[src/rtl/lsu_align_pkg.sv]
// Shared types and helpers for the load/store alignment unit: access sizes,
// byte strobes, FSM states, and the load lane-extract / extend functions.
package lsu_align_pkg;

  typedef enum logic [1:0] {
    MSIZE1 = 2'd0,
    MSIZE2 = 2'd1,
    MSIZE4 = 2'd2,
    MSIZE8 = 2'd3
  } msize_t;

  // Widest strobe the unit ever drives (DATA_W = 64 -> 8 byte lanes).
  typedef logic [7:0] strobe_t;

  typedef enum logic [1:0] {
    ST_IDLE  = 2'd0,
    ST_BEAT0 = 2'd1,
    ST_BEAT1 = 2'd2,
    ST_RESP  = 2'd3
  } lsu_state_t;

  // Number of bytes moved by an access of the given size.
  function automatic logic [3:0] msize_bytes(input msize_t m);
    case (m)
      MSIZE1:  return 4'd1;
      MSIZE2:  return 4'd2;
      MSIZE4:  return 4'd4;
      default: return 4'd8;
    endcase
  endfunction

  // Pull the access bytes out of the holding register, starting at byte off.
  function automatic logic [63:0] lane_extract(input logic [127:0] hold,
                                               input logic [3:0]   off);
    return 64'(hold >> {off, 3'b000});
  endfunction

  // Zero- or sign-extend the low n bytes of raw to 64 bits.
  function automatic logic [63:0] extend_load(input logic [63:0] raw,
                                              input msize_t      m,
                                              input logic        uns);
    case (m)
      MSIZE1:  return uns ? {56'h0, raw[7:0]}  : {{56{raw[7]}},  raw[7:0]};
      MSIZE2:  return uns ? {48'h0, raw[15:0]} : {{48{raw[15]}}, raw[15:0]};
      MSIZE4:  return uns ? {32'h0, raw[31:0]} : {{32{raw[31]}}, raw[31:0]};
      default: return raw;
    endcase
  endfunction

endpackage

[src/rtl/lsu_lane.sv]
// Byte-lane generator for one bus beat: produces the byte strobe and the
// lane-positioned store data for either the first or the second beat.
module lsu_lane
  import lsu_align_pkg::*;
#(
  parameter int DATA_W = 64
) (
  input  logic [3:0]          off_i,
  input  logic [3:0]          nbytes_i,
  input  logic                beat1_i,
  input  logic [63:0]         wdata_i,
  output logic [DATA_W/8-1:0] strobe_o,
  output logic [DATA_W-1:0]   data_o
);

  localparam int B = DATA_W / 8;

  logic [15:0] span_s;
  logic [4:0]  rem_s;
  logic [6:0]  lsh_s;
  logic [6:0]  rsh_s;
  strobe_t     lanes_s;

  // First beat covers bytes off..B-1; second beat picks up the spill into the next word.
  always_comb begin
    rem_s = {1'b0, off_i} + {1'b0, nbytes_i} - 5'(B);
    lsh_s = {off_i, 3'b000};
    rsh_s = {(4'(B) - off_i), 3'b000};
    if (!beat1_i) begin
      span_s = ((16'h1 << nbytes_i) - 16'h1) << off_i;
      data_o = DATA_W'({64'h0, wdata_i} << lsh_s);
    end else begin
      span_s = (16'h1 << rem_s) - 16'h1;
      data_o = DATA_W'(wdata_i >> rsh_s);
    end
    lanes_s  = strobe_t'(span_s);
    strobe_o = B'(lanes_s);
  end

endmodule

[src/rtl/lsu_align.sv]
// Load/store alignment unit: converts a core access of 1/2/4/8 bytes into one
// or two aligned bus beats, and assembles/extends the load result.
module lsu_align
  import lsu_align_pkg::*;
#(
  parameter int DATA_W         = 64,
  parameter int ALLOW_MISALIGN = 1
) (
  input  logic                clk,
  input  logic                resetn,
  input  logic                req_valid,
  output logic                req_ready,
  input  logic                req_write,
  input  logic [63:0]         req_addr,
  input  msize_t              req_msize,
  input  logic                req_unsigned,
  input  logic [63:0]         req_wdata,
  output logic                resp_valid,
  output logic [63:0]         resp_rdata,
  output logic                resp_err,
  output logic                dreq_valid,
  output logic [63:0]         dreq_addr,
  output msize_t              dreq_size,
  output logic [DATA_W/8-1:0] dreq_strobe,
  output logic [DATA_W-1:0]   dreq_data,
  input  logic                dresp_data_ok,
  input  logic [DATA_W-1:0]   dresp_data
);

  localparam int B    = DATA_W / 8;
  localparam int OFFW = $clog2(B);

  lsu_state_t          state_q;
  logic                ready_q;
  logic                write_q;
  logic [63:0]         addr_q;
  msize_t              msize_q;
  logic                uns_q;
  logic [63:0]         wdata_q;
  logic                cross_q;
  logic [2*DATA_W-1:0] hold_q;
  logic                resp_valid_q;
  logic [63:0]         resp_rdata_q;
  logic                resp_err_q;
  logic                dreq_valid_q;
  logic [63:0]         dreq_addr_q;
  msize_t              dreq_size_q;
  logic [B-1:0]        dreq_strobe_q;
  logic [DATA_W-1:0]   dreq_data_q;

  logic [3:0]          req_off_s;
  logic [3:0]          req_n_s;
  logic                req_cross_s;
  logic [3:0]          cap_off_s;
  logic [3:0]          cap_n_s;
  logic [63:0]         beat1_addr_s;
  logic [B-1:0]        l0_strobe_s;
  logic [DATA_W-1:0]   l0_data_s;
  logic [B-1:0]        l1_strobe_s;
  logic [DATA_W-1:0]   l1_data_s;
  logic [2*DATA_W-1:0] hold_d;
  logic [63:0]         rdata_d;

  assign req_off_s    = 4'(req_addr[OFFW-1:0]);
  assign req_n_s      = msize_bytes(req_msize);
  assign req_cross_s  = ({1'b0, req_off_s} + {1'b0, req_n_s}) > 5'(B);
  assign cap_off_s    = 4'(addr_q[OFFW-1:0]);
  assign cap_n_s      = msize_bytes(msize_q);
  assign beat1_addr_s = (addr_q & ~64'(B - 1)) + 64'(B);

  // First-beat lanes come straight from the request so they can be registered at capture.
  lsu_lane #(.DATA_W(DATA_W)) u_lane0 (
    .off_i    (req_off_s),
    .nbytes_i (req_n_s),
    .beat1_i  (1'b0),
    .wdata_i  (req_wdata),
    .strobe_o (l0_strobe_s),
    .data_o   (l0_data_s)
  );

  lsu_lane #(.DATA_W(DATA_W)) u_lane1 (
    .off_i    (cap_off_s),
    .nbytes_i (cap_n_s),
    .beat1_i  (1'b1),
    .wdata_i  (wdata_q),
    .strobe_o (l1_strobe_s),
    .data_o   (l1_data_s)
  );

  // Merge the beat currently completing into the holding register and extend the result.
  always_comb begin
    hold_d = hold_q;
    if (state_q == ST_BEAT0) begin
      hold_d[DATA_W-1:0] = dresp_data;
    end else if (state_q == ST_BEAT1) begin
      hold_d[2*DATA_W-1:DATA_W] = dresp_data;
    end else begin
      hold_d = hold_q;
    end
    rdata_d = extend_load(lane_extract(128'(hold_d), cap_off_s), msize_q, uns_q);
  end

  // Transaction FSM with all handshake and bus outputs registered.
  always_ff @(posedge clk or negedge resetn) begin
    if (!resetn) begin
      state_q       <= ST_IDLE;
      ready_q       <= 1'b1;
      write_q       <= 1'b0;
      addr_q        <= 64'h0;
      msize_q       <= MSIZE1;
      uns_q         <= 1'b0;
      wdata_q       <= 64'h0;
      cross_q       <= 1'b0;
      hold_q        <= '0;
      resp_valid_q  <= 1'b0;
      resp_rdata_q  <= 64'h0;
      resp_err_q    <= 1'b0;
      dreq_valid_q  <= 1'b0;
      dreq_addr_q   <= 64'h0;
      dreq_size_q   <= MSIZE1;
      dreq_strobe_q <= '0;
      dreq_data_q   <= '0;
    end else begin
      case (state_q)
        ST_IDLE: begin
          if (req_valid) begin
            ready_q <= 1'b0;
            write_q <= req_write;
            addr_q  <= req_addr;
            msize_q <= req_msize;
            uns_q   <= req_unsigned;
            wdata_q <= req_wdata;
            cross_q <= req_cross_s;
            hold_q  <= '0;
            if (req_cross_s && (ALLOW_MISALIGN == 0)) begin
              state_q      <= ST_RESP;
              resp_valid_q <= 1'b1;
              resp_err_q   <= 1'b1;
              resp_rdata_q <= 64'h0;
            end else begin
              state_q       <= ST_BEAT0;
              dreq_valid_q  <= 1'b1;
              dreq_addr_q   <= req_addr;
              dreq_size_q   <= req_msize;
              dreq_strobe_q <= l0_strobe_s;
              dreq_data_q   <= req_write ? l0_data_s : '0;
            end
          end
        end
        ST_BEAT0: begin
          if (dresp_data_ok) begin
            hold_q <= hold_d;
            if (cross_q) begin
              state_q       <= ST_BEAT1;
              dreq_addr_q   <= beat1_addr_s;
              dreq_strobe_q <= l1_strobe_s;
              dreq_data_q   <= write_q ? l1_data_s : '0;
            end else begin
              state_q       <= ST_RESP;
              dreq_valid_q  <= 1'b0;
              dreq_addr_q   <= 64'h0;
              dreq_strobe_q <= '0;
              dreq_data_q   <= '0;
              resp_valid_q  <= 1'b1;
              resp_err_q    <= 1'b0;
              resp_rdata_q  <= write_q ? 64'h0 : rdata_d;
            end
          end
        end
        ST_BEAT1: begin
          if (dresp_data_ok) begin
            hold_q        <= hold_d;
            state_q       <= ST_RESP;
            dreq_valid_q  <= 1'b0;
            dreq_addr_q   <= 64'h0;
            dreq_strobe_q <= '0;
            dreq_data_q   <= '0;
            resp_valid_q  <= 1'b1;
            resp_err_q    <= 1'b0;
            resp_rdata_q  <= write_q ? 64'h0 : rdata_d;
          end
        end
        ST_RESP: begin
          state_q      <= ST_IDLE;
          ready_q      <= 1'b1;
          resp_valid_q <= 1'b0;
          resp_err_q   <= 1'b0;
          resp_rdata_q <= 64'h0;
        end
        default: begin
          state_q      <= ST_IDLE;
          ready_q      <= 1'b1;
          resp_valid_q <= 1'b0;
          dreq_valid_q <= 1'b0;
        end
      endcase
    end
  end

  assign req_ready   = ready_q;
  assign resp_valid  = resp_valid_q;
  assign resp_rdata  = resp_rdata_q;
  assign resp_err    = resp_err_q;
  assign dreq_valid  = dreq_valid_q;
  assign dreq_addr   = dreq_addr_q;
  assign dreq_size   = dreq_size_q;
  assign dreq_strobe = dreq_strobe_q;
  assign dreq_data   = dreq_data_q;

endmodule

[config.mk]
export PLATFORM = ihp-sg13g2
export DESIGN_NAME = lsu_align
export DESIGN_NICKNAME = d
export VERILOG_FILES = /design/src/rtl/lsu_align_pkg.sv /design/src/rtl/lsu_lane.sv /design/src/rtl/lsu_align.sv
export SDC_FILE = /design/constraint.sdc
export NUM_CORES = 1
export LEC_CHECK = 0
export BUFFER_PORTS_ARGS = -buffer_cell sg13g2_buf_2
export CORE_MARGIN = 25
export CORE_UTILIZATION = 34
export CTS_CLUSTER_DIAMETER = 30
export DETAILED_ROUTE_END_ITERATION = 8
export PLACE_DENSITY = 0.54
export SLEW_MARGIN = 5
export SYNTH_ARGS = -nofsm -noshare
export SYNTH_HDL_FRONTEND = slang
export SYNTH_SLANG_ARGS = --single-unit
[constraint.sdc]
create_clock -name clk -period 2.2 [get_ports clk]
set_clock_uncertainty 0.1 [all_clocks]
set_input_delay 0.44 -clock clk [delete_from_list [all_inputs] [get_ports clk]]
set_output_delay 0.44 -clock clk [all_outputs]
set_load 0.005 [all_outputs]
Yosys cells after proc, flatten, opt, wreduce, memory -nomap -nowiden
Cells that the tools add are included.

storage, ports and cells
  bits in registers = 467
  bits of input ports = 200
  output and inout bits = 206
  word-level logic and storage cells = 107

operators by class
  add/sub/neg operators = 7
  $lt $le $gt $ge = 1
  equal/unequal tests = 12
  shift operators = 6
  multiplexer cells = 50
  reduce and logical (&&, ||, !) cells = 15

operators with widths
  kind                   number
  $mux 64                19
  $pmux 64 s3            4
  $mux 128               2
  $pmux 128 s2           1
  $shr 128x6->64         1
  $add 64x4->64 const B  1
  $shl 64x6->64          1
  $shr 64x7->64          1
  $mux 8                 4
  $pmux 4 s3             2
  $pmux 8 s3             1
  $shl 1x4->16 const A   1
  $shl 16x3->8           1
  $sub 16x1->16 const B  1
  $add 3x4->5            2
  $mux 1                 9
  $pmux 1 s3             3
  $eq 2x2->1 const B     4
  $ne 2x2->1 const B     4
  $pmux 2 s4             1
  $reduce_and 4->1       2
  $shl 1x5->8 const A    1
  $sub 8x1->8 const B    1
  $eq 2x1->1 const B     3
  other kinds (13)       21

Longest topological paths before layout
Gate-level depths: netlist (run 1).

  word-level depth = 10
  depth in mapped cells = 12
  depth with buffers taken out = 6

Modules after synthesis
From an unflattened synthesis (run 1), not the netlist that was laid out.

unflattened totals
  cells, all modules = 3681
  area total of the unflattened synthesis = 59254.8 um^2

modules (own cells, without submodules)
  module               instances  cells an instance  area each (um^2)
  lsu_align            1          2301               44499.9
  lsu_lane at u_lane0  1          715                7572.2
  lsu_lane at u_lane1  1          665                7182.7

Worst setup path before layout (run 1)
No wires, ideal clock.

  path kind = input to register
  from = in dresp_data[55]
  to = reg resp_rdata_q[41], in the netlist resp_rdata[41]
  library setup time = 0.126 ns
  arrival = 1.491 ns
  slack = 0.483 ns
  stages on the path = 9
  cell sequence = buf_1 > mux4_1 > mux4_1 > and4_1 > buf_4 > a221oi_1 > buf_8 > buf_16 > nand3_1

between the ends
  cells in the longest elaborated chain, start to end = 9

ends and longest elaborated chain
  element                            line                                                           RTL
  start: declaration                 lsu_align.sv:27                                                input logic [DATA_W-1:0] dresp_data
  $mux 64                            lsu_align.sv:95                                                end else if (state_q == ST_BEAT1) begin
  $mux 64                            lsu_align.sv:93                                                if (state_q == ST_BEAT0) begin
  $shr 128x6->64 (*)                 lsu_align_pkg.sv:35                                            return 64'(hold >> {off, 3'b000});
  $mux 64, on equally long branches  lsu_align_pkg.sv:45, lsu_align_pkg.sv:43, lsu_align_pkg.sv:44
  $pmux 64 s3 (*)                    lsu_align_pkg.sv:42                                            case (m)
  $mux 64 (*)                        lsu_align.sv:166, lsu_align.sv:180
  $mux 64                            lsu_align.sv:153                                               if (cross_q) begin
  $mux 64                            lsu_align.sv:151                                               if (dresp_data_ok) begin
  $pmux 64 s3 (*)                    lsu_align.sv:124                                               case (state_q)
  end signal: assignment             lsu_align.sv:166                                               resp_rdata_q <= write_q ? 64'h0 : rdata_d;
  end signal: assignment             lsu_align.sv:180                                               resp_rdata_q <= write_q ? 64'h0 : rdata_d;
  end: declaration                   lsu_align.sv:43                                                logic [63:0] resp_rdata_q;

Mark *: on every way between the ends. The rest lies on a longest branch, timed or not. The select of a mux whose other input is x is not followed.
A chain may end at the register's enable or synchronous reset.

Worst setup path after layout (run 1)
  from = reg state_q[0]
  to = reg dreq_data_q[38], in the netlist dreq_data[38]

between the ends
  cells in the longest elaborated chain, start to end = 3

ends and longest elaborated chain
  element                                                           line              RTL
  start: declaration                                                lsu_align.sv:33   lsu_state_t state_q;
  start signal: assignment                                          lsu_align.sv:106  state_q <= ST_IDLE;
  start signal: assignment                                          lsu_align.sv:136  state_q <= ST_RESP;
  start signal: assignment                                          lsu_align.sv:141  state_q <= ST_BEAT0;
  $eq 2x2->1 (tied with other cells)                                lsu_align.sv:124
  $ne 2x2->1 (no line) / $reduce_bool 3->1 (equally long branches)  -
  $reduce_and 4->1 (no line)                                        -
  end signal: assignment                                            lsu_align.sv:146  dreq_data_q <= req_write ? l0_data_s : '0;
  end signal: assignment                                            lsu_align.sv:157  dreq_data_q <= write_q ? l1_data_s : '0;
  end: declaration                                                  lsu_align.sv:49   logic [DATA_W-1:0] dreq_data_q;

Several ways; a longest one is shown, not always the timed one.

==> results of run 1 <==
[how the worst max path moves through the flow]
stage	end	slack [ns]
final	dreq_data[38]	0.24
after global routing	resp_rdata[16]	0.07
after CTS	resp_rdata[55]	0.13
after detailed placement	resp_rdata[53]	0.12
after global placement	resp_rdata[53]	0.19
after floorplan	resp_rdata[41]	0.48
[worst register-to-register path, stage by stage (launching register included)]
cell and delay (ns):
dfrbpq_1 0.24, buf_1 0.16, xnor2_1 0.31, and2_1 0.26
and2_1 0.30, buf_1 0.18, and3_1 0.14, a221oi_1 0.06
a21oi_1 0.10
[cells in the mapped netlist (all sizes together)]
cell type,number,area (um^2)
a21o,17,216
a21oi,95,862
a221oi,33,479
a22oi,283,3070
and2,16,145
and3,5,63.5
and4,9,131
buf,389,3720
dfrbpq,450,22000
inv,158,867
mux2,338,6130
mux4,122,4650
nand2,215,1560
nand2b,31,281
nand3,90,816
nand3b,4,50.8
nand4,16,174
nor2,128,933
nor2b,30,272
nor3,39,368
nor4,11,142
o21ai,214,1940
or2,15,136
or3,3,38.1
or4,1,14.5
tielo,1,7.26
xnor2,43,624
xor2,19,276
[power by group]
group          internal, mW  switching, mW
combinational          7.90           8.37
sequential             15.9           2.00
clock                  14.3           4.61
[per-layer routing]
| metal | GRT usage (%) | vias up | routed length, um |
|---|---|---|---|
| Metal4 | 0.0440 | 0 | 3310 |
| Metal2 | 21.8 | 11500 | 70600 |
| Metal5 | 0 | - | 0 |
| Metal1 | - | 11900 | - |
| Metal3 | 17.8 | 469 | 73100 |
[sequential cells by signal, indices dropped and copies added (netlist names)]
| name | count |
|---|---|
| dreq_data | 64 |
| addr_q | 64 |
| hold_q | 120 |
| cross_q | 1 |
| dreq_strobe | 8 |
| dreq_valid | 1 |
| dreq_size | 2 |
| req_ready | 1 |
| resp_valid | 1 |
| wdata_q | 56 |
| uns_q | 1 |
| state_q | 2 |
| write_q | 1 |
| dreq_addr | 64 |
| resp_rdata | 64 |
[layout make-up]
class | instances | share of cell area, %
clock buffer | 222 | 15.3
clock inverter | 90 | 0.889
inverter | 158 | 1.35
multi-input combinational | 1777 | 36.5
sequential | 450 | 34.4
tie | 1 | 0.0113
timing repair buffer | 875 | 11.6
[cell usage in the layout, fill, tap and decap left out, types with 43 or more instances in the layout]
cell / n
nand2_1: 214
inv_2: 45
buf_1: 390
buf_2: 459
inv_1: 202
dfrbpq_1: 450
mux4_1: 122
nor2_1: 127
nand3_1: 90
mux2_1: 338
a21oi_1: 95
xnor2_1: 43
o21ai_1: 214
buf_16: 209
a22oi_1: 283
[repair_timing]
action / 4_1_cts / 5_1_grt
endpoints found under the setup margin: 0 / 12
resized for setup: 0 / 2
endpoints found under the hold margin: 0 / 0
[metrics by stage]
| step | worst slack, ns | std cells | utilization [%] | power [mW] | hold slack, ns |
|---|---|---|---|---|---|
| 2_1_floorplan | 0.483 | 2775 | - | 28.7 | 0.162 |
| 3_3_place_gp | 0.191 | 3260 | 36.8 | 34.1 | 0.173 |
| 3_5_place_dp | 0.124 | 3261 | 36.8 | 34.1 | 0.176 |
| 4_1_cts | 0.135 | 3573 | 43.8 | 53.1 | 0.0273 |
| 5_1_grt | 0.0676 | 3573 | 43.8 | 55.3 | 0.0399 |
| 6_report | 0.235 | 3573 | 43.8 | 53.1 | 0.110 |
[kinds of logic (layout without fill, tap and decap cells)]
logic type	Yosys count	count (layout)	share of synthesized area (%)
AO/OA/AOI/OAI	642	642	13.1
XOR/XNOR	62	62	1.80
buffers and inverters	547	1345	9.17
flip-flops	450	450	44.1
multiplexers	460	460	21.6
other	1	1	0.0145
AND/OR/NAND/NOR	613	613	10.3
==> results_dict.tcl, run 1 <==
set metrics [dict create \
    n_tap_cell 0 \
    ant_nets 0 \
    cp_max_fo 8 \
    min_from "req_unsigned" \
    drv_cap 0 \
    vias_per_cell 6.67 \
    seqCellArea_um2 22000 \
    clock.fmax_mhz 509 \
    yosys_warnings 1 \
    antenna_found_initial 0 \
    failed_checks "max-fanout violations" \
    critPathKind "register to register" \
    clock_sinks 450 \
    path_delay_family "simple AND/OR/NAND/NOR gates" \
    multi_input_area_um2 23400 \
    cts_hold_buf 0 \
    holdPathStages 3 \
    slew_headroom_pct 78.2 \
    fin_crit_sh_pct 89.3 \
    gp_congestion 0.568 \
    grt_max_degree 17 \
    crit_buf_inv 2 \
    cts_root_buf "buf_16" \
    required_ns 2.38 \
    fillers 8628 \
    hold_path.class "input pin to register" \
    cts_tree "built" \
    fp.coreArea_um2 146000 \
    p_leak_nw 5660 \
    worst_pin_slew_ns 0.546 \
    row_count 101 \
    drive_gt1_share_pct 21.3 \
    cp-end-kind "register" \
    gr-total-overflow 0 \
    antenna_cells 0 \
    syn_avg_cell_area_um2 18.0 \
    drt_pass1_iterations 5 \
    synthesis.nets 2975 \
    critPathSlowestCell "xnor2_1" \
    io_buffers 404 \
    netlist_instances 2775 \
    grt_pass1_vias 25500 \
    slowest_delay_ns 0.31 \
    synth_cell_types 38 \
    routedWlPerCell_um 41.1 \
    slew_violations 0 \
    fin_tns_setup_ns 0 \
    syn_to_final_growth_pct 28.2 \
    rsz0062_at_grt "no" \
    status "complete, but fails checks" \
    grt_pass1_wl_um 208000 \
    setup_violations 0 \
    clkSlewWorstSetupHoldPaths_ns 0.02 \
    grt_util_all_layers_pct 9.84 \
    dp_hpwl_um 120000 \
    drv_fanout 1 \
    final_area_um2 64100 \
    crit_chain "buf_1, xnor2_1, and2_1, and2_1, buf_1, and3_1, a221oi_1, a21oi_1" \
    ir_drop_uv 24500 \
    start_util_pct 34.2 \
    synth-seq-area-share_pct 44.1 \
    reg2reg_from "state_q[0]" \
    critPathLaunch "state_q[0]" \
    crit_path_start_kind "register" \
    drt_iter0_drc 1487 \
    nNetsFinal 3662 \
    reg2regPathDepth 8 \
    powerDensity_nw_per_um2 829 \
    syn_area_um2 50000 \
    post-route-min-period_ns 1.96 \
    cts_setup_buffers 0 \
    min_to "uns_q" \
    cp.depth 8 \
    die_w_um 434 \
    r2r_slack_ns 0.24 \
    r2r-end "dreq_data[38]" \
    drc 0 \
    worstPathArrival_ns 2.15 \
    cts_htree_levels 5 \
    clockBufferDepth 4 \
    cts_buffers 199 \
    ios 406 \
    die-area_um2 188000 \
    num_vias 23800 \
    clock_latency_ns 0.41 \
    fp.dieH_um 434 \
    drt_wl_total_um 147000 \
    place_area_um2 53800 \
    synth_seq_cells 450 \
    finalHoldViolCount 0 \
]
No activity file was read; power rests on OpenSTA's default activity.
==> inputs of run 2 (changes only) <==
--- a/config.mk
+++ b/config.mk
@@ -10,7 +10,8 @@
 export CORE_UTILIZATION = 34
 export CTS_CLUSTER_DIAMETER = 30
 export DETAILED_ROUTE_END_ITERATION = 8
-export PLACE_DENSITY = 0.54
+export PLACE_DENSITY = 0.56
+export SETUP_SLACK_MARGIN = 0.1
 export SLEW_MARGIN = 5
 export SYNTH_ARGS = -nofsm -noshare
 export SYNTH_HDL_FRONTEND = slang
==> constraint.sdc (replaced) <==
create_clock -name clk -period 1.6 [get_ports clk]
set_clock_uncertainty 0.1 [all_clocks]
set_input_delay 0.32 -clock clk [delete_from_list [all_inputs] [get_ports clk]]
set_output_delay 0.32 -clock clk [all_outputs]
set_load 0.005 [all_outputs]
==> run 2 against run 1 <==
Net effect:
- the run ends with max-fanout violations, negative setup slack unresolved
- count of clock-buffer cells in the layout shrank 21
- total power grew 43%
- sequential power grew 36%
- utilization grew 5.0 points
- sequential share of layout area shrank 3.5 points
- via count grew 8.2%
- flip-flop and latch count is the same
==> results_dict.tcl, run 2 (same netlist as run 1, synthesis figures left out) <==
set metrics [dict create \
    io_buffers 404 \
    worstPathArrival_ns 1.78 \
    required_ns 1.76 \
    largest_register "hold_q" \
    slew_violations 0 \
    gp_congestion 0.569 \
    critPathSlowestCell "dfrbpq_2" \
    endpoint "resp_rdata[42]" \
    cp_max_fo 8 \
    critPathLaunch "addr_q[0]" \
    setup_violations 13 \
    gr-total-overflow 0 \
    grt_util_all_layers_pct 10.1 \
    drt_iter0_drc 1660 \
    p_sw_share_pct 27.9 \
    p_leak_nw 5380 \
    ant_nets 0 \
    ir_drop_uv 29700 \
    drv_cap 0 \
    drt-metal2-wl_um 74100 \
    cts_buffers 184 \
    fin_crit_sh_pct 101 \
    drc 0 \
    r2r_slack_ns -0.02 \
    vias_per_cell 6.47 \
    layout_commonest_cell "buf_2" \
    cts_htree_levels 5 \
    antenna_cells 0 \
    die_w_um 434 \
    crit_chain "inv_4, buf_1, buf_2, nand2_1, a21oi_1, nor4_2, a221oi_1, buf_8, buf_8, nand3_1" \
    pwr-share-comb_pct 36.4 \
    cp-end-kind "register" \
    hold_path.class "input pin to register" \
    routedWlPerCell_um 38.2 \
    nNetsFinal 4092 \
    grt_max_degree 17 \
    clkSlewWorstSetupHoldPaths_ns 0.02 \
    drv_fanout 1 \
    top_layer "Metal5" \
    r2r-end "resp_rdata[42]" \
    fp.coreArea_um2 146000 \
    antenna_found_initial 1 \
    switchingPower_mw 21.3 \
    p_int_mw 54.9 \
    reg2reg_from "addr_q[0]" \
    die-area_um2 188000 \
    clockBufferDepth 4 \
    cts_tree "built" \
    failed_checks "max-fanout violations, negative setup slack" \
    post-route-min-period_ns 1.62 \
    slowest_delay_ns 0.20 \
    grt_pass1_wl_um 215000 \
    drive_gt1_share_pct 27.4 \
    rsz0062_at_grt "yes" \
    drt_wl_total_um 152000 \
    n_tap_cell 0 \
    largest_register_ffs 120 \
    wl_metal3_um 72600 \
    ios 406 \
    start_util_pct 34.2 \
    postLayoutSetupSlackWorst_ns -0.0214 \
    num_vias 25800 \
    syn_to_final_growth_pct 42.8 \
    critPathKind "register to register" \
    worst_pin_slew_ns 0.359 \
    powerDensity_nw_per_um2 1070 \
    row_count 101 \
    cts_root_buf "buf_16" \
    finalHoldViolCount 0 \
    slew_headroom_pct 85.7 \
    reg2regPathDepth 10 \
    grt_pass1_vias 26600 \
    drt_pass1_iterations 5 \
    fin_cells 3980 \
    wl_metal4_um 5320 \
    clock_sinks 450 \
    layout_common_cells "buf_2, dfrbpq_1, buf_1" \
    dp_hpwl_um 121000 \
    clock.fmax_mhz 617 \
    pwr-share-clk_pct 31.6 \
    p_total_mw 76.2 \
    cp_common_cell "buf_8" \
    finish.utilization_pct 48.9 \
    clock_latency_ns 0.41 \
    crit_path_start_kind "register" \
    placed_cells 3507 \
    fp.dieH_um 434 \
    share_seq_of_total_power_pct 31.9 \
    status "complete, but fails checks" \
]
-- run 2: cell types whose count changed in the layout (fill, tap and decap cells not counted), moves of 9 or more --
| cell | delta |
|---|---|
| mux2_1 | -9 |
| nor3_1 | -15 |
| nor3_2 | +15 |
| buf_4 | +51 |
| buf_2 | +79 |
| inv_1 | -18 |
| buf_8 | +108 |
| dlygate4sd3_1 | +125 |
| mux2_2 | +9 |
| buf_1 | +47 |
| buf_16 | +14 |
| nor2_2 | +12 |
| nor2_1 | -12 |
-- run 2: what timing repair did --
action / 4_1_cts / 5_1_grt
endpoints found under the setup margin: 334 / 306
setup buffers: 44 / 30
pin swaps: 51 / 56
endpoints found under the hold margin: 160 / 18
gates resized for setup: 158 / 86
hold buffers: 107 / 18
-- run 2: critical path: cells and delay by family, from the launching register on --
family	cells	cell delay, ns
buffers and inverters	5	0.61
AND/OR/NAND/NOR	3	0.26
AO/OA/AOI/OAI	2	0.32
flip-flops	1	0.20
-- run 2: power by group through the flow --
stage	Combinational (mW)	Sequential [mW]	Clock, mW
final	27.7	24.3	24.1
after detailed placement	25.1	24.3	0
after global routing	29.7	24.7	24.8
after CTS	26.7	24.3	24.1
after floorplan	16.3	23.1	0
after global placement	25.0	24.3	0
-- run 2: routing by layer --
layer | vias to the layer above | track usage, %
Metal1 | 12700 | -
Metal2 | 12300 | 22.9
Metal3 | 747 | 17.6
Metal4 | 8 | 0.297
Metal5 | - | 0
-- run 2: how the worst min path moves through the flow --
stage / slack, ns / start / cells past startpoint / end
global route: 0.002 / req_wdata[21] / 2 / wdata_q[21]
global placement: 0.17 / dreq_addr[3] / 2 / dreq_addr[3]
detailed placement: 0.18 / dreq_data[58] / 2 / dreq_data[58]
finish: 0.05 / req_write / 3 / write_q
floorplan: 0.16 / hold_q[110] / 2 / hold_q[110]
CTS: 0.0003 / dresp_data[58] / 3 / hold_q[58]
-- run 2: final cells by class --
class / count / area, um^2
clock buffers: 201 / 8940
clock inverters: 73 / 506
fillers: 8101 / 74800
inverters: 158 / 869
multi-input cells: 1777 / 23700
flip-flops and latches: 450 / 22100
tie cells: 1 / 7.26
repair buffers: 1320 / 15300
-- run 2: metrics by stage --
| step | setup TNS (ns) | setup WS [ns] | hold WS, ns | cell area [um^2] |
|---|---|---|---|---|
| floorplan | 0 | 0.0111 | 0.162 | 50100 |
| global placement | -6.23 | -0.142 | 0.173 | 57500 |
| detailed placement | -10.92 | -0.146 | 0.176 | 57500 |
| CTS | -2.03 | -0.0703 | 0.000255 | 70200 |
| global route | -8.12 | -0.142 | 0.00180 | 71400 |
| finish | -0.105 | -0.0214 | 0.0472 | 71400 |
==> inputs of run 3 (changes only) <==
--- a/config.mk
+++ b/config.mk
@@ -10,6 +10,7 @@
 export CORE_UTILIZATION = 34
 export CTS_CLUSTER_DIAMETER = 30
 export DETAILED_ROUTE_END_ITERATION = 8
+export MAX_ROUTING_LAYER = Metal4
 export PLACE_DENSITY = 0.56
 export SETUP_SLACK_MARGIN = 0.1
 export SLEW_MARGIN = 5
==> run 3 against run 2 <==
Net effect:
- utilization is 0.077 points lower
- clock power hardly changed
- highest routed layer is now Metal4
- design area down 0.16%
- first-iteration DRC count increased by 5.6%
- the run still ends with max-fanout violations, negative setup slack unresolved
- routed wire length fell by 0.29%
- via count fell by 0.70%
==> results_dict.tcl, run 3 (same netlist as run 1, synthesis figures left out) <==
set metrics [dict create \
    drc 0 \
    start_util_pct 34.2 \
    powerDensity_nw_per_um2 1070 \
    setup_violations 8 \
    status "complete, but fails checks" \
    cts_root_buf "buf_16" \
    largest_register_ffs 120 \
    clockBufferDepth 4 \
    grt_max_degree 17 \
    worst_pin_slew_ns 0.358 \
    finalHoldViolCount 0 \
    rsz0062_at_grt "yes" \
    row_count 101 \
    ant_nets 0 \
    syn_to_final_growth_pct 42.6 \
    critPathKind "register to register" \
    cp_max_fo 8 \
    cts_htree_levels 5 \
    n_tap_cell 0 \
    antenna_found_initial 1 \
    grt_pass1_wl_um 215000 \
    fillers 8114 \
    clkSlewWorstSetupHoldPaths_ns 0.02 \
    vias_per_cell 6.44 \
    nNetsFinal 4083 \
    ir_drop_uv 29800 \
    fp.coreArea_um2 146000 \
    wl_metal4_um 5480 \
    place_area_um2 57500 \
    fin_crit_sh_pct 101 \
    failed_checks "max-fanout violations, negative setup slack" \
    largest_register "hold_q" \
    worstPathArrival_ns 1.78 \
    cts_tree "built" \
    drv_cap 0 \
    seqCellArea_um2 22100 \
    drt_iter0_drc 1753 \
    clock_latency_ns 0.41 \
    num_vias 25600 \
    layout_common_cells "buf_2, dfrbpq_1, buf_1" \
    slew_violations 0 \
    clock.fmax_mhz 617 \
    crit_path_start_kind "register" \
    routedWlPerCell_um 38.2 \
    grt_pass1_vias 26700 \
    min_from "req_write" \
    required_ns 1.76 \
    cp-end-kind "register" \
    postLayoutSetupSlackWorst_ns -0.0205 \
    top_layer "Metal4" \
    drt_wl_total_um 152000 \
    io_buffers 404 \
    final_area_um2 71300 \
    ios 406 \
    p_total_mw 76.1 \
    die-area_um2 188000 \
    critPathLaunch "addr_q[0]" \
    hold_path.class "input pin to register" \
    p_leak_nw 5390 \
    multi_input_area_um2 23700 \
    wl_metal3_um 72700 \
    slew_headroom_pct 85.7 \
    drt_pass1_iterations 5 \
    die_w_um 434 \
    drive_gt1_share_pct 27.3 \
    dp_hpwl_um 121000 \
    drv_fanout 1 \
    grt_util_all_layers_pct 13.9 \
    reg2reg_from "addr_q[0]" \
    post-route-min-period_ns 1.62 \
    cts_buffers 184 \
    gp_congestion 0.711 \
    fp.dieH_um 434 \
    drt-metal2-wl_um 73500 \
    gr-total-overflow 0 \
    clock_sinks 450 \
    layout_commonest_cell "buf_2" \
]
==> run 3: cell type report <==
class	instances	share of cell area, %
repair buffers	1311	21.3
inverters	158	1.22
clock inverters	73	0.710
flip-flops and latches	450	30.9
clock buffers	201	12.5
tie cells	1	0.0102
diodes	1	0.00763
multi-input cells	1777	33.3
==> run 3: stage by stage <==
step	hold slack, ns	utilization, %	cells	TNS (ns)	worst slack, ns
6_report	0.0467	48.8	3972	-0.0748	-0.0205
4_1_cts	0.000255	48.0	3932	-2.03	-0.0703
5_1_grt	0.0000718	48.8	3972	-7.72	-0.131
3_3_place_gp	0.173	39.3	3506	-6.23	-0.142
2_1_floorplan	0.162	-	2775	0	0.0111
3_5_place_dp	0.176	39.3	3507	-10.92	-0.146
==> run 3: worst max-delay path, cell delays in order (launching register included) <==
cell and delay (ns):
dfrbpq_2 0.20, inv_4 0.08, buf_1 0.12, buf_2 0.17, nand2_1 0.11, a21oi_1 0.12
nor4_2 0.08, a221oi_1 0.20, buf_8 0.15, buf_8 0.09, nand3_1 0.07
==> run 3: path summary, 6_finish.rpt <==
check | endpoint | slack [ns] | cells past startpoint
max | resp_rdata[42] | -0.02 | 10
min | write_q | 0.05 | 3
max reg2reg | resp_rdata[42] | -0.02 | 10
min reg2reg | dreq_strobe[0] | 0.18 | 2
max in group asynchronous | dreq_addr[25] | 0.39 | 5
min in group asynchronous | wdata_q[28] | 0.17 | 1
==> run 3: per-layer routing <==
layer,vias to the layer above,global-route usage (%)
Metal1,12700,-
Metal2,12200,22.8
Metal3,686,17.6
Metal4,0,0.363
Metal5,-,-
==> run 3: timing repair <==
item	in CTS	in global routing
pin swaps	51	48
setup buffers	44	25
setup endpoints to repair	334	304
cloned	0	0
hold buffers	107	14
resized for setup	158	79
endpoints found under the hold margin	160	14
==> run 3: power by group <==
group | internal, mW | switching [mW] | total [mW]
clock network | 18.0 | 6.03 | 24.1
logic | 15.0 | 12.8 | 27.7
registers | 21.9 | 2.44 | 24.3
total | 54.9 | 21.2 | 76.1
